The PDK used here is ASAP7 with modified .lib files: the timing, capacitance and power values were changed, while the .lef, .gds and wire RC files are unchanged. All results below are for the modified .lib, and differ from what the original PDK gives.

`src/rtl/apu_pkg.sv`:
```
// Shared types and constants for the APU channel 1 controller.
// Latency: n/a (declarations only).
// Backpressure: n/a.
package apu_pkg;

  typedef enum logic {
    IDLE    = 1'b0,
    RESTART = 1'b1
  } ch1_trig_state_t;

  // Bit n set means the strobe fires when the sequencer leaves step n.
  localparam logic [7:0] LEN_STEPS   = 8'b0101_0101;
  localparam logic [7:0] SWEEP_STEPS = 8'b0100_0100;
  localparam logic [7:0] ENV_STEPS   = 8'b1000_0000;

  localparam int LEN_BITS_DEFAULT = 6;

endpackage

```
`src/rtl/apu_frame_seq.sv`:
```
// 512 Hz frame sequencer: DIV falling-edge detect, 8-step counter, strobe decode.
// Latency: strobes and the new step appear one cycle after the div_tap fall is seen.
// Backpressure: none; strobes are one-cycle pulses the consumer must take.
module apu_frame_seq
  import apu_pkg::*;
(
  input  logic       clk,
  input  logic       reset,
  input  logic       apu_on,
  input  logic       div_tap,
  output logic [2:0] frame_step,
  output logic       len_clk,
  output logic       sweep_clk,
  output logic       env_clk
);

  logic div_prev;
  logic div_fall;

  assign div_fall = div_prev & ~div_tap;

  // Edge detect, step advance and strobes decoded from the step being left.
  always_ff @(posedge clk) begin
    if (reset || !apu_on) begin
      div_prev   <= 1'b0;
      frame_step <= 3'd0;
      len_clk    <= 1'b0;
      sweep_clk  <= 1'b0;
      env_clk    <= 1'b0;
    end else begin
      div_prev  <= div_tap;
      len_clk   <= div_fall & LEN_STEPS[frame_step];
      sweep_clk <= div_fall & SWEEP_STEPS[frame_step];
      env_clk   <= div_fall & ENV_STEPS[frame_step];
      if (div_fall) begin
        frame_step <= frame_step + 3'd1;
      end
    end
  end

endmodule

```
`src/rtl/apu_ch1_ctrl.sv`:
```
// Channel 1 sequencing: frame sequencer, NR14 trigger FSM, length counter, active flag.
// Latency: restart pulse starts the cycle after the NR14 write; active settles as the pulse ends.
// Backpressure: none; write strobes are accepted every cycle.
module apu_ch1_ctrl
  import apu_pkg::*;
#(
  parameter int RESTART_CYCLES = 2,
  parameter int LEN_BITS       = LEN_BITS_DEFAULT
) (
  input  logic                dyfa_1mhz,
  input  logic                apu_reset,
  input  logic                apu_on,
  input  logic                div_tap,
  input  logic [7:0]          d,
  input  logic                wr_nr11,
  input  logic                wr_nr14,
  input  logic                dac_en,
  input  logic                sweep_ovf,
  output logic                ch1_restart,
  output logic                len_clk,
  output logic                sweep_clk,
  output logic                env_clk,
  output logic [2:0]          frame_step,
  output logic                ch1_active,
  output logic [LEN_BITS-1:0] len_cnt
);

  localparam logic [2:0] RCNT_LOAD = 3'(RESTART_CYCLES);

  ch1_trig_state_t state;
  logic [2:0]      rcnt;
  logic            len_en;
  logic            len_expired;
  logic            trig;
  logic            len_tick;
  logic            len_wrap;
  logic            expire_kill;
  logic            fsm_exit;

  apu_frame_seq u_frame_seq (
    .clk        (dyfa_1mhz),
    .reset      (apu_reset),
    .apu_on     (apu_on),
    .div_tap    (div_tap),
    .frame_step (frame_step),
    .len_clk    (len_clk),
    .sweep_clk  (sweep_clk),
    .env_clk    (env_clk)
  );

  assign trig     = wr_nr14 & d[7] & apu_on;
  // Once expired the counter parks at 0 until a trigger or NR11 write.
  assign len_tick = len_clk & len_en & ~len_expired;
  assign len_wrap = len_tick & (len_cnt == '1);
  // A same-cycle NR11 write drops the tick; a same-cycle trigger reloads instead.
  assign expire_kill = len_wrap & ~wr_nr11 & ~trig;
  assign fsm_exit    = (state == RESTART) & ~trig & (rcnt == 3'd1);

  // Length counter: NR11 load beats a trigger reload, which beats a tick.
  always_ff @(posedge dyfa_1mhz) begin
    if (apu_reset) begin
      len_cnt     <= '0;
      len_en      <= 1'b0;
      len_expired <= 1'b0;
    end else begin
      if (!apu_on) begin
        len_en <= 1'b0;
      end else if (wr_nr14) begin
        len_en <= d[6];
      end
      if (wr_nr11) begin
        len_cnt     <= d[LEN_BITS-1:0];
        len_expired <= 1'b0;
      end else if (trig && (len_expired || len_wrap)) begin
        len_cnt     <= '0;
        len_expired <= 1'b0;
      end else if (len_tick) begin
        len_cnt <= len_cnt + 1'b1;
        if (len_cnt == '1) begin
          len_expired <= 1'b1;
        end
      end
    end
  end

  // Trigger FSM with registered restart pulse and channel-active flag.
  always_ff @(posedge dyfa_1mhz) begin
    if (apu_reset || !apu_on) begin
      state       <= IDLE;
      rcnt        <= 3'd0;
      ch1_restart <= 1'b0;
      ch1_active  <= 1'b0;
    end else begin
      case (state)
        IDLE: begin
          if (trig) begin
            state       <= RESTART;
            rcnt        <= RCNT_LOAD;
            ch1_restart <= 1'b1;
          end
        end
        RESTART: begin
          if (trig) begin
            rcnt <= RCNT_LOAD;
          end else if (rcnt == 3'd1) begin
            state       <= IDLE;
            ch1_restart <= 1'b0;
          end else begin
            rcnt <= rcnt - 3'd1;
          end
        end
      endcase
      // Kills win; the exit only raises active when the DAC is powered.
      if (!dac_en || sweep_ovf || expire_kill) begin
        ch1_active <= 1'b0;
      end else if (fsm_exit) begin
        ch1_active <= 1'b1;
      end
    end
  end

endmodule

```
`config.mk`:
```
export PLATFORM = asap7
export DESIGN_NAME = apu_ch1_ctrl
export DESIGN_NICKNAME = d
export VERILOG_FILES = /design/src/rtl/apu_pkg.sv /design/src/rtl/apu_frame_seq.sv /design/src/rtl/apu_ch1_ctrl.sv
export SDC_FILE = /design/constraint.sdc
export NUM_CORES = 1
export LEC_CHECK = 0
export ABC_CLOCK_PERIOD_IN_PS = 320
export BUFFER_PORTS_ARGS = -buffer_cell BUFx4_ASAP7_75t_R
export CAP_MARGIN = 20
export CELL_PAD_IN_SITES_DETAIL_PLACEMENT = 1
export CELL_PAD_IN_SITES_GLOBAL_PLACEMENT = 1
export CORE_AREA = 2 2 8.7 8.9
export CORNER = TC
export DETAILED_ROUTE_END_ITERATION = 10
export DIE_AREA = 0 0 10.7 10.9
export PLACE_DENSITY_LB_ADDON = 0.15
export SETUP_SLACK_MARGIN = 40.0
export SLEW_MARGIN = 20
export SYNTH_ARGS = -nofsm -noshare
export SYNTH_HDL_FRONTEND = slang
export SYNTH_SLANG_ARGS = --single-unit
export TC_NLDM_LIB_FILES = /design/modified/asap7sc7p5t_AO_RVT_TT_nldm_211120.lib /design/modified/asap7sc7p5t_INVBUF_RVT_TT_nldm_220122.lib /design/modified/asap7sc7p5t_OA_RVT_TT_nldm_211120.lib /design/modified/asap7sc7p5t_SIMPLE_RVT_TT_nldm_211120.lib /design/modified/asap7sc7p5t_SEQ_RVT_TT_nldm_220123.lib
```
`constraint.sdc`:
```
# times in ps, capacitances in fF
create_clock -name dyfa_1mhz -period 320 [get_ports dyfa_1mhz]
set_input_delay 32 -clock dyfa_1mhz [delete_from_list [all_inputs] [get_ports dyfa_1mhz]]
set_output_delay 32 -clock dyfa_1mhz [all_outputs]
set_load 1 [all_outputs]
```
`asap7_excerpts/config.mk`:
```
# Some lines of asap7/config.mk
# A value set with ?= is a default, which the design's own settings replace.
export DONT_USE_CELLS          = *x1p*_ASAP7* *xp*_ASAP7*
export DONT_USE_CELLS          += SDF* ICG*
export IO_PLACER_H             ?= M4
export IO_PLACER_V             ?= M5
export MIN_ROUTING_LAYER       ?= M2
export MIN_CLK_ROUTING_LAYER   ?= M4
export MAX_ROUTING_LAYER       ?= M7
```
`asap7_excerpts/tech.lef`:
```
# Some lines of asap7/lef/asap7_tech_1x_201209.lef
LAYER M1
  TYPE ROUTING ;
  DIRECTION VERTICAL ;
  PITCH 0.036 ;
  WIDTH 0.018 ;
END M1
LAYER M2
  TYPE ROUTING ;
  DIRECTION HORIZONTAL ;
  WIDTH 0.018 ;
  PITCH 0.045 0.036 ;
END M2
LAYER M3
  TYPE ROUTING ;
  DIRECTION VERTICAL ;
  PITCH 0.036 ;
  WIDTH 0.018 ;
END M3
LAYER M4
  TYPE ROUTING ;
  DIRECTION HORIZONTAL ;
  PITCH 0.048 ;
  WIDTH 0.024 ;
END M4
LAYER M5
  TYPE ROUTING ;
  DIRECTION VERTICAL ;
  PITCH 0.048 ;
  WIDTH 0.024 ;
END M5
LAYER M6
  TYPE ROUTING ;
  DIRECTION HORIZONTAL ;
  PITCH 0.064 ;
  WIDTH 0.032 ;
END M6
LAYER M7
  TYPE ROUTING ;
  DIRECTION VERTICAL ;
  PITCH 0.064 ;
  WIDTH 0.032 ;
  TYPE ROUTING ;
  DIRECTION VERTICAL ;
END M7
# Some lines of asap7/lef/asap7sc7p5t_28_R_1x_220121a.lef
SITE asap7sc7p5t
  CLASS CORE ;
  SIZE 0.054 BY 0.270 ;
END asap7sc7p5t
```
`asap7_excerpts/setRC.tcl`:
```
# Some lines of asap7/setRC.tcl
# Resistance in kohm and capacitance in fF, per um of wire. Final timing uses extracted values instead.
set_layer_rc -layer M2 -resistance 4.62311E-02 -capacitance 1.84542E-01
set_layer_rc -layer M3 -resistance 3.63251E-02 -capacitance 1.53955E-01
set_layer_rc -layer M4 -resistance 2.03083E-02 -capacitance 1.89434E-01
set_layer_rc -layer M5 -resistance 1.93005E-02 -capacitance 1.71593E-01
set_layer_rc -layer M6 -resistance 1.18619E-02 -capacitance 1.76146E-01
set_layer_rc -layer M7 -resistance 1.25311E-02 -capacitance 1.47030E-01
set_wire_rc -signal -resistance 3.23151E-02 -capacitance 1.73323E-01
set_wire_rc -clock -resistance 5.13971E-02 -capacitance 1.44549E-01
```
`asap7_excerpts/modified/cells.lib`:
```
/* modified .lib: these are not the original PDK's values */
/* An excerpt, not the whole library; the values are the modified ones that the flow read. It holds,
   for a selection of cell families, the type with the most instances after synthesis. It also
   covers part of the worst setup path after synthesis. Some of that path's arcs have their delay
   table, with only the index points near the path's slews and loads. Further tables are examples,
   with their first few index points only. All files have the units and conditions of the first.
   Everything else is left out. */
/* /design/modified/asap7sc7p5t_AO_RVT_TT_nldm_211120.lib (modified) */
library (asap7sc7p5t_AO_RVT_TT_nldm_211120) {
  delay_model : table_lookup;
  capacitive_load_unit (1,ff);
  leakage_power_unit : "1pW";
  time_unit : "1ps";
  voltage_unit : "1V";
  nom_voltage : 0.7;
  lu_table_template (delay_template_7x7_x1) {
    variable_1 : input_net_transition;
    variable_2 : total_output_net_capacitance;
  }
  power_lut_template (power_template_7x7_x1) {
    variable_1 : input_transition_time;
    variable_2 : total_output_net_capacitance;
  }
  cell (AOI221x1_ASAP7_75t_R) {
    area : 0.20412;
    leakage_power () {
      value : 43.8936;
    }
    pin (Y) {
      direction : output;
      function : "(!A1 * !B1 * !C) + (!A1 * !B2 * !C) + (!A2 * !B1 * !C) + (!A2 * !B2 * !C)";
      timing () {
        related_pin : "A1";
        timing_sense : negative_unate;
        timing_type : combinational;
        cell_rise (delay_template_7x7_x1) {
          index_1 ("5, 10");
          index_2 ("0.72, 1.44");
          values ( \
            "12.4475, 16.1806", \
            "13.5927, 17.3567" \
          );
        }
      }
      internal_power () {
        related_pin : "C";
        when : "(!A1 * !A2 * !B1 * !B2)";
        rise_power (power_template_7x7_x1) {
          index_1 ("5, 10, 20");
          index_2 ("0.72, 1.44, 2.88");
          values ( \
            "0.250346, 0.254086, 0.255202", \
            "0.244926, 0.246784, 0.2481", \
            "0.240703, 0.243592, 0.247346" \
          );
        }
      }
    }
    pin (A1) {
      direction : input;
      capacitance : 0.820518;
      rise_capacitance : 0.80498;
      fall_capacitance : 0.820518;
    }
    pin (A2) {
      direction : input;
      capacitance : 0.77698;
      rise_capacitance : 0.768912;
      fall_capacitance : 0.77698;
    }
    pin (B1) {
      direction : input;
      capacitance : 0.820223;
      rise_capacitance : 0.808652;
      fall_capacitance : 0.820223;
    }
    pin (B2) {
      direction : input;
      capacitance : 0.782228;
      rise_capacitance : 0.776457;
      fall_capacitance : 0.782228;
    }
    pin (C) {
      direction : input;
      capacitance : 0.808406;
      rise_capacitance : 0.808406;
      fall_capacitance : 0.807722;
    }
  }
}
/* /design/modified/asap7sc7p5t_INVBUF_RVT_TT_nldm_220122.lib (modified) */
library (asap7sc7p5t_INVBUF_RVT_TT_nldm_211120) {
  lu_table_template (delay_template_7x7_x1) {
    variable_1 : input_net_transition;
    variable_2 : total_output_net_capacitance;
  }
  power_lut_template (power_template_7x7_x1) {
    variable_1 : input_transition_time;
    variable_2 : total_output_net_capacitance;
  }
  cell (BUFx2_ASAP7_75t_R) {
    area : 0.0729;
    leakage_power () {
      value : 50.4776;
    }
    pin (Y) {
      direction : output;
      function : "A";
      timing () {
        related_pin : "A";
        timing_sense : positive_unate;
        timing_type : combinational;
        cell_rise (delay_template_7x7_x1) {
          index_1 ("5, 10, 20");
          index_2 ("1.44, 2.88, 5.76");
          values ( \
            "10.969, 13.1166, 16.9866", \
            "12.1204, 14.2229, 18.1638", \
            "14.2129, 16.3296, 20.1825" \
          );
        }
      }
    }
    pin (A) {
      direction : input;
      capacitance : 0.560993;
      rise_capacitance : 0.560993;
      fall_capacitance : 0.560941;
    }
  }
  cell (INVx1_ASAP7_75t_R) {
    area : 0.04374;
    leakage_power () {
      value : 35.8112;
    }
    pin (Y) {
      direction : output;
      function : "!A";
      timing () {
        related_pin : "A";
        timing_sense : negative_unate;
        timing_type : combinational;
        cell_rise (delay_template_7x7_x1) {
          index_1 ("5, 10, 20");
          index_2 ("0.72, 1.44");
          values ( \
            "8.15044, 11.6127", \
            "10.2652, 13.7068", \
            "13.68, 18.0169" \
          );
        }
      }
      internal_power () {
        related_pin : "A";
        rise_power (power_template_7x7_x1) {
          index_1 ("5, 10");
          index_2 ("0.72, 1.44");
          values ( \
            "0.12036, 0.123509", \
            "0.115075, 0.118046" \
          );
        }
      }
    }
    pin (A) {
      direction : input;
      capacitance : 0.737714;
      rise_capacitance : 0.737714;
      fall_capacitance : 0.73738;
    }
  }
}
/* /design/modified/asap7sc7p5t_OA_RVT_TT_nldm_211120.lib (modified) */
library (asap7sc7p5t_OA_RVT_TT_nldm_211120) {
  lu_table_template (delay_template_7x7_x1) {
    variable_1 : input_net_transition;
    variable_2 : total_output_net_capacitance;
  }
  cell (OA211x2_ASAP7_75t_R) {
    area : 0.11664;
    leakage_power () {
      value : 57.0406;
    }
    pin (Y) {
      direction : output;
      function : "(A1 * B * C) + (A2 * B * C)";
      timing () {
        related_pin : "A1";
        timing_sense : positive_unate;
        timing_type : combinational;
        cell_rise (delay_template_7x7_x1) {
          index_1 ("5, 10");
          index_2 ("1.44, 2.88, 5.76");
          values ( \
            "16.411, 19.0227, 23.3833", \
            "17.29, 19.905, 24.2604" \
          );
        }
      }
    }
    pin (A1) {
      direction : input;
      capacitance : 0.400235;
      rise_capacitance : 0.396161;
      fall_capacitance : 0.400235;
    }
    pin (A2) {
      direction : input;
      capacitance : 0.423865;
      rise_capacitance : 0.423654;
      fall_capacitance : 0.423865;
    }
    pin (B) {
      direction : input;
      capacitance : 0.322926;
      rise_capacitance : 0.322926;
      fall_capacitance : 0.31779;
    }
    pin (C) {
      direction : input;
      capacitance : 0.331652;
      rise_capacitance : 0.331652;
      fall_capacitance : 0.324602;
    }
  }
}
/* /design/modified/asap7sc7p5t_SIMPLE_RVT_TT_nldm_211120.lib (modified) */
library (asap7sc7p5t_SIMPLE_RVT_TT_nldm_211120) {
  lu_table_template (delay_template_7x7_x1) {
    variable_1 : input_net_transition;
    variable_2 : total_output_net_capacitance;
  }
  cell (AND2x2_ASAP7_75t_R) {
    area : 0.08748;
    leakage_power () {
      value : 79.3866;
    }
    pin (Y) {
      direction : output;
      function : "(A * B)";
    }
    pin (A) {
      direction : input;
      capacitance : 0.434993;
      rise_capacitance : 0.434993;
      fall_capacitance : 0.423093;
    }
    pin (B) {
      direction : input;
      capacitance : 0.47369;
      rise_capacitance : 0.473422;
      fall_capacitance : 0.47369;
    }
  }
  cell (AND5x1_ASAP7_75t_R) {
    area : 0.11664;
    pin (Y) {
      direction : output;
      function : "(A * B * C * D * E)";
      timing () {
        related_pin : "E";
        timing_sense : positive_unate;
        timing_type : combinational;
        cell_fall (delay_template_7x7_x1) {
          index_1 ("5, 10, 20");
          index_2 ("5.76, 11.52");
          values ( \
            "30.124, 44.4912", \
            "31.4425, 45.8228", \
            "34.294, 48.6753" \
          );
        }
      }
    }
    pin (A) {
      direction : input;
      capacitance : 0.463909;
      rise_capacitance : 0.462189;
      fall_capacitance : 0.463909;
    }
    pin (B) {
      direction : input;
      capacitance : 0.420896;
      rise_capacitance : 0.420896;
      fall_capacitance : 0.411282;
    }
    pin (C) {
      direction : input;
      capacitance : 0.420061;
      rise_capacitance : 0.420061;
      fall_capacitance : 0.409397;
    }
    pin (D) {
      direction : input;
      capacitance : 0.421356;
      rise_capacitance : 0.421356;
      fall_capacitance : 0.40974;
    }
    pin (E) {
      direction : input;
      capacitance : 0.454522;
      rise_capacitance : 0.454522;
      fall_capacitance : 0.442004;
    }
  }
  cell (NAND2x1_ASAP7_75t_R) {
    area : 0.08748;
    leakage_power () {
      value : 31.9324;
    }
    pin (Y) {
      direction : output;
      function : "(!A) + (!B)";
      timing () {
        related_pin : "A";
        timing_sense : negative_unate;
        timing_type : combinational;
        cell_rise (delay_template_7x7_x1) {
          index_1 ("5, 10");
          index_2 ("0.72, 1.44, 2.88");
          values ( \
            "7.67905, 9.87256, 14.1509", \
            "8.94845, 11.214, 15.478" \
          );
        }
      }
    }
    pin (A) {
      direction : input;
      capacitance : 0.821852;
      rise_capacitance : 0.821852;
      fall_capacitance : 0.791796;
    }
    pin (B) {
      direction : input;
      capacitance : 0.821975;
      rise_capacitance : 0.82074;
      fall_capacitance : 0.821975;
    }
  }
  cell (NOR2x1_ASAP7_75t_R) {
    area : 0.08748;
    leakage_power () {
      value : 33.6457;
    }
    pin (Y) {
      direction : output;
      function : "(!A * !B)";
      timing () {
        related_pin : "A";
        timing_sense : negative_unate;
        timing_type : combinational;
        cell_rise (delay_template_7x7_x1) {
          index_1 ("5, 10");
          index_2 ("0.72, 1.44, 2.88");
          values ( \
            "8.83134, 11.501, 16.7604", \
            "10.2621, 12.9529, 18.2395" \
          );
        }
      }
    }
    pin (A) {
      direction : input;
      capacitance : 0.801088;
      rise_capacitance : 0.770994;
      fall_capacitance : 0.801088;
    }
    pin (B) {
      direction : input;
      capacitance : 0.813744;
      rise_capacitance : 0.813744;
      fall_capacitance : 0.811768;
    }
  }
  cell (OR3x1_ASAP7_75t_R) {
    area : 0.08748;
    pin (Y) {
      direction : output;
      function : "(A) + (B) + (C)";
      timing () {
        related_pin : "C";
        timing_sense : positive_unate;
        timing_type : combinational;
        cell_fall (delay_template_7x7_x1) {
          index_1 ("20, 40, 80");
          index_2 ("0.72, 1.44");
          values ( \
            "35.2136, 39.2724", \
            "39.381, 43.4797", \
            "45.348, 49.6209" \
          );
        }
      }
    }
    pin (A) {
      direction : input;
      capacitance : 0.703896;
      rise_capacitance : 0.703896;
      fall_capacitance : 0.7014;
    }
    pin (B) {
      direction : input;
      capacitance : 0.658144;
      rise_capacitance : 0.644674;
      fall_capacitance : 0.658144;
    }
    pin (C) {
      direction : input;
      capacitance : 0.658484;
      rise_capacitance : 0.643758;
      fall_capacitance : 0.658484;
    }
  }
  cell (OR4x1_ASAP7_75t_R) {
    area : 0.10206;
    leakage_power () {
      value : 32.866;
    }
    pin (Y) {
      direction : output;
      function : "(A) + (B) + (C) + (D)";
      timing () {
        related_pin : "C";
        timing_sense : positive_unate;
        timing_type : combinational;
        cell_fall (delay_template_7x7_x1) {
          index_1 ("20, 40");
          index_2 ("0.72, 1.44, 2.88, 5.76");
          values ( \
            "44.1194, 48.7364, 56.1819, 68.663", \
            "48.4793, 53.0815, 60.5149, 72.971" \
          );
        }
      }
    }
    pin (A) {
      direction : input;
      capacitance : 0.709448;
      rise_capacitance : 0.709448;
      fall_capacitance : 0.705073;
    }
    pin (B) {
      direction : input;
      capacitance : 0.656707;
      rise_capacitance : 0.643878;
      fall_capacitance : 0.656707;
    }
    pin (C) {
      direction : input;
      capacitance : 0.651855;
      rise_capacitance : 0.639065;
      fall_capacitance : 0.651855;
    }
    pin (D) {
      direction : input;
      capacitance : 0.675006;
      rise_capacitance : 0.660202;
      fall_capacitance : 0.675006;
    }
  }
  cell (OR5x1_ASAP7_75t_R) {
    area : 0.11664;
    pin (Y) {
      direction : output;
      function : "(A) + (B) + (C) + (D) + (E)";
      timing () {
        related_pin : "D";
        timing_sense : positive_unate;
        timing_type : combinational;
        cell_fall (delay_template_7x7_x1) {
          index_1 ("40, 80");
          index_2 ("1.44, 2.88, 5.76");
          values ( \
            "63.2067, 71.4076, 84.8089", \
            "69.5077, 77.8988, 91.4497" \
          );
        }
      }
    }
    pin (A) {
      direction : input;
      capacitance : 0.614827;
      rise_capacitance : 0.614827;
      fall_capacitance : 0.613203;
    }
    pin (B) {
      direction : input;
      capacitance : 0.558904;
      rise_capacitance : 0.545206;
      fall_capacitance : 0.558904;
    }
    pin (C) {
      direction : input;
      capacitance : 0.556927;
      rise_capacitance : 0.542836;
      fall_capacitance : 0.556927;
    }
    pin (D) {
      direction : input;
      capacitance : 0.557677;
      rise_capacitance : 0.543879;
      fall_capacitance : 0.557677;
    }
    pin (E) {
      direction : input;
      capacitance : 0.602073;
      rise_capacitance : 0.587276;
      fall_capacitance : 0.602073;
    }
  }
  cell (XNOR2x2_ASAP7_75t_R) {
    area : 0.16038;
    leakage_power () {
      value : 106.442;
    }
    pin (Y) {
      direction : output;
      function : "(A * B) + (!A * !B)";
      timing () {
        related_pin : "A";
        timing_sense : positive_unate;
        timing_type : combinational;
        when : "B";
        cell_rise (delay_template_7x7_x1) {
          index_1 ("5, 10");
          index_2 ("1.44, 2.88");
          values ( \
            "26.5895, 31.0768", \
            "27.9914, 32.4782" \
          );
        }
      }
    }
    pin (A) {
      direction : input;
      capacitance : 0.982382;
      rise_capacitance : 0.978077;
      fall_capacitance : 0.982382;
    }
    pin (B) {
      direction : input;
      capacitance : 0.949751;
      rise_capacitance : 0.949751;
      fall_capacitance : 0.844128;
    }
  }
}
/* /design/modified/asap7sc7p5t_SEQ_RVT_TT_nldm_220123.lib (modified) */
library (asap7sc7p5t_SEQ_RVT_TT_nldm_220123) {
  lu_table_template (delay_template_7x7) {
    variable_1 : input_net_transition;
    variable_2 : total_output_net_capacitance;
  }
  power_lut_template (passive_power_template_7x1) {
    variable_1 : input_transition_time;
  }
  cell (DFFHQNx1_ASAP7_75t_R) {
    area : 0.2916;
    leakage_power () {
      value : 151.626;
    }
    pin (QN) {
      direction : output;
      function : "IQN";
      timing () {
        related_pin : "CLK";
        timing_sense : non_unate;
        timing_type : rising_edge;
        cell_fall (delay_template_7x7) {
          index_1 ("5, 10");
          index_2 ("2.88, 5.76, 11.52");
          values ( \
            "62.4816, 75.6535, 97.523", \
            "64.3241, 77.4964, 99.3605" \
          );
        }
      }
    }
    pin (CLK) {
      direction : input;
      capacitance : 0.422515;
      rise_capacitance : 0.422276;
      fall_capacitance : 0.422515;
      internal_power () {
        when : "(!D * !QN)";
        fall_power (passive_power_template_7x1) {
          index_1 ("5, 10");
          values ( \
            "0.837802, 0.832791" \
          );
        }
      }
    }
    pin (D) {
      direction : input;
      capacitance : 0.497352;
      rise_capacitance : 0.497352;
      fall_capacitance : 0.494578;
    }
    ff (IQN,IQNN) {
      clocked_on : "CLK";
      next_state : "!D";
    }
  }
}
```
(results with the modified .lib)
The excerpt's cells in the synthesized netlist:

Cells by type
* INVx1: number 25, total area 1.094 um^2
* DFFHQNx1: number 24, total area 6.998 um^2
* AND2x2: number 8, total area 0.700 um^2
* NAND2x1: number 8, total area 0.700 um^2
* BUFx2: number 7, total area 0.510 um^2
* OR4x1: number 6, total area 0.612 um^2
* OR3x1: number 6, total area 0.525 um^2
* AND5x1: number 5, total area 0.583 um^2
* OA211x2: number 5, total area 0.583 um^2
* AOI221x1: number 4, total area 0.816 um^2
* NOR2x1: number 4, total area 0.350 um^2
* XNOR2x2: number 3, total area 0.481 um^2
* OR5x1: number 2, total area 0.233 um^2
* types not in the excerpt (15): number 36, total area 4.491 um^2
* all cells: number 143, total area 18.677 um^2

Slew, load and delay along the worst setup path after synthesis:

OpenSTA, ideal clock, no wires.

* kind: register to register
* launch clock arrival: 0.0 ps

Arcs
* DFFHQNx1: pins CLK -> QN, edge in and out rise -> fall, slew at the input 0.0 ps, output load 4.41 fF, arc delay 67.6 ps, arrival at the output 67.6 ps
* OR5x1: pins D -> Y, edge in and out fall -> fall, slew at the input 47.3 ps, output load 1.75 fF, arc delay 66.1 ps, arrival at the output 133.7 ps
* OR4x1: pins C -> Y, edge in and out fall -> fall, slew at the input 27.0 ps, output load 1.66 fF, arc delay 51.4 ps, arrival at the output 185.1 ps
* OR3x1: pins C -> Y, edge in and out fall -> fall, slew at the input 23.8 ps, output load 0.44 fF, arc delay 34.4 ps, arrival at the output 219.6 ps
* AND5x1: pins E -> Y, edge in and out fall -> fall, slew at the input 11.5 ps, output load 0.49 fF, arc delay 18.7 ps, arrival at the output 238.3 ps

* arrival time: 238.3 ps
* required time: 314.7 ps
* slack: 76.4 ps

(results with the modified .lib)
==> impl_metrics.toml <==
[routing]
first_iter_violations = 26
wl_um = 412
post-route-drc-count = 0
routed_via_density = 6.48
drt_first_pass_iters = 2
avgRoutedWirePerCell_um = 1.91
num_vias = 1400
ant_nets = 0

[die]
fp.dieArea_um2 = 117
chipHeight_um = 10.9
core_um2 = 43.0
initial_core_util_pct = 43.4
fp.dieW_um = 10.7
core.rowCount = 24
top_level_ports = 30

[placement]
place_area_um2 = 22.4
post-place-cells = 212
dp_slack_ps = 62.5
io_buffers = 29
place.gp.congestion = 0.571
dp_hpwl_um = 338

[clock_tree]
cts_tree = "built"
htreeDepth = 1
cts_resized = 0
clkSinkCount = 24
cts_buffers = 3
cts.clk_slew.worst_paths_ps = 26
ctsRootBufferMaster = "BUFx2"
clkLatencyLatePin_ps = 31
post_cts.repair.setup_buffers = 0
ctsHoldBuffers = 0
cts_buffer_depth = 2

[cells_and_area]
fin_cells = 216
multi_input_area_um2 = 9.84
final_nets = 185
fillers = 314
antennaDiodeCount = 0
synthToLayoutAreaGrowth_pct = 21.3
regArea_um2 = 7.00
fin_util_pct = 52.6
final_area_um2 = 22.7
drive_gt1_share_pct = 36.3

[global_routing]
grt_max_degree = 15
grt_pass1_wl_um = 665
grt_use_total_pct = 4.38
grt_pass1_vias = 1386
globalRouteOverflowTotal = 0

[synth]
synth-seq-cells = 24
async_flop_share_pct = 0
synthTopCellsByArea = "DFFHQNx1 37%, INVx1 5.9%, AOI221x1 4.4%"
synthesis.nets = 159
netlist_area_um2 = 18.7
syn_avg_cell_area_um2 = 0.131
synth_largest_area_cell = "DFFHQNx1"
post_synth_num_cell_types = 28
synth_warnings = 1
synth_ff_type = "DFFHQNx1"
synthCells = 143
yosysSeqAreaShare_pct = 37.5
netlist.area_leader.share_pct = 37.5

[critical_path]
critPathSlowestCell = "DFFHQNx1"
worstPathMaxFanout = 7
crit_required_ps = 351
start_kind = "flop"
slowest_delay_ps = 82
rr_worst_depth = 4
end_kind = "flop"
timing.rr.start = "len_cnt[1]$_SDFFE_PP0P_"
worstSetupPathType = "reg -> reg"
rrSetupSlack_ps = 60
r2r_end = "ch1_active$_SDFFE_PP0P_"
worstPathArrival_ps = 291
path_cells = "OR5x1, OR4x1, OR3x1, AND5x1"

[worst_hold_path]
min_to = "u_frame_seq.div_prev$_SDFF_PP0_"
min_from = "div_tap"
holdPathStages = 2
min_path_type = "in -> reg"

[job]
max_cap_violations = 0

[pwr]
p_sw_uw = 38.0
p_clk_share_pct = 19.4
powerDensity_nw_per_um2 = 8570
internal_power_uw = 156
swShare_pct = 19.6
ir_worst_vdd_v = 0.00204
p_leak_nw = 9.51
pwr-share-comb_pct = 11.6
seqPwrFrac_pct = 69.0
total_power_uw = 194

[sta]
tns_ps = 0
setup_viol = 0
relSlewSlack_pct = 79.8
tightestPinTransition_ps = 64.7
skew_ps = 2.92
fmax_mhz = 3840
hold_ws_ps = 9.71
post-route-period-util_pct = 81.3
fin_crit_ps = 260
timing.final.ws_setup_ps = 59.7
rsz0062_at_grt = "no"
finalHoldViolations = 0
slew_viol_final = 0

[outcome]
outcome = "finished clean"
==> cells in the mapped netlist (all sizes together), types with 4 or more instances <==
cell type   n
BUF         9
AND5        5
OR4         6
AO32        4
INV        25
NAND2       8
AND3        7
AO21        4
AOI221      4
DFFHQN     24
OA211       5
OR3         6
NOR2        4
AND2        8
==> power by group through the flow <==
| stage | sequential (mW) | clock, mW | combinational (mW) |
|---|---|---|---|
| after floorplan | 0.139 | 0 | 0.0148 |
| after global placement | 0.139 | 0 | 0.0223 |
| after detailed placement | 0.140 | 0 | 0.0226 |
| after CTS | 0.134 | 0.0378 | 0.0227 |
| after global routing | 0.134 | 0.0401 | 0.0235 |
| final | 0.134 | 0.0376 | 0.0225 |
==> final cells by class <==
class	count	area share [%]
clock buffer	3	0.965
sequential	24	30.9
clock inverter	1	0.257
timing repair buffer	30	13.4
inverter	25	4.83
multi-input combinational	85	43.4
tap	48	6.18
==> critical path, delay by kind of cell, from the launching register on <==
| family | cells | cell delay (ps) |
|---|---|---|
| simple gates | 4 | 179 |
| flops | 1 | 82 |
==> worst max path at each step <==
stage	slack [ps]	start	to
detailed placement	62	len_cnt[1]$_SDFFE_PP0P_	ch1_active$_SDFFE_PP0P_
finish	60	len_cnt[1]$_SDFFE_PP0P_	ch1_active$_SDFFE_PP0P_
global route	55	len_cnt[1]$_SDFFE_PP0P_	ch1_active$_SDFFE_PP0P_
CTS	60	len_cnt[1]$_SDFFE_PP0P_	ch1_active$_SDFFE_PP0P_
global placement	67	len_cnt[1]$_SDFFE_PP0P_	ch1_active$_SDFFE_PP0P_
floorplan	76	len_cnt[2]$_SDFFE_PP0P_	ch1_active$_SDFFE_PP0P_
==> layer usage <==
layer,GRT usage [%],routed length [um]
M6,0,0
M2,8.79,160
M3,8.98,204
M4,1.58,26
M7,0,0
M5,1.81,21
==> cells in the final DEF, fill, tap and decap left out, types with 3 or more instances in the layout <==
| master | n |
|---|---|
| OR4x1 | 6 |
| NAND2x1 | 8 |
| AND5x1 | 5 |
| DFFHQNx1 | 24 |
| AO32x1 | 4 |
| AND3x1 | 7 |
| AOI221x1 | 4 |
| OA211x2 | 5 |
| INVx1 | 25 |
| XNOR2x2 | 3 |
| AND2x2 | 8 |
| BUFx4 | 29 |
| OA21x2 | 3 |
| OR3x1 | 6 |
| AO21x1 | 4 |
| NOR2x1 | 4 |
| OR2x2 | 3 |
| BUFx2 | 3 |
| NAND3x1 | 3 |
==> kinds of logic (layout without fill, tap and decap cells) <==
group / Yosys count / count (layout) / synth area share (%)
buffers and inverters: 34 / 59 / 9.84
flip-flops: 24 / 24 / 37.5
XOR/XNOR: 3 / 3 / 2.58
AO/OA/AOI/OAI: 28 / 28 / 21.6
AND/OR/NAND/NOR: 54 / 54 / 28.5
Power figures use the tool's default switching activity.
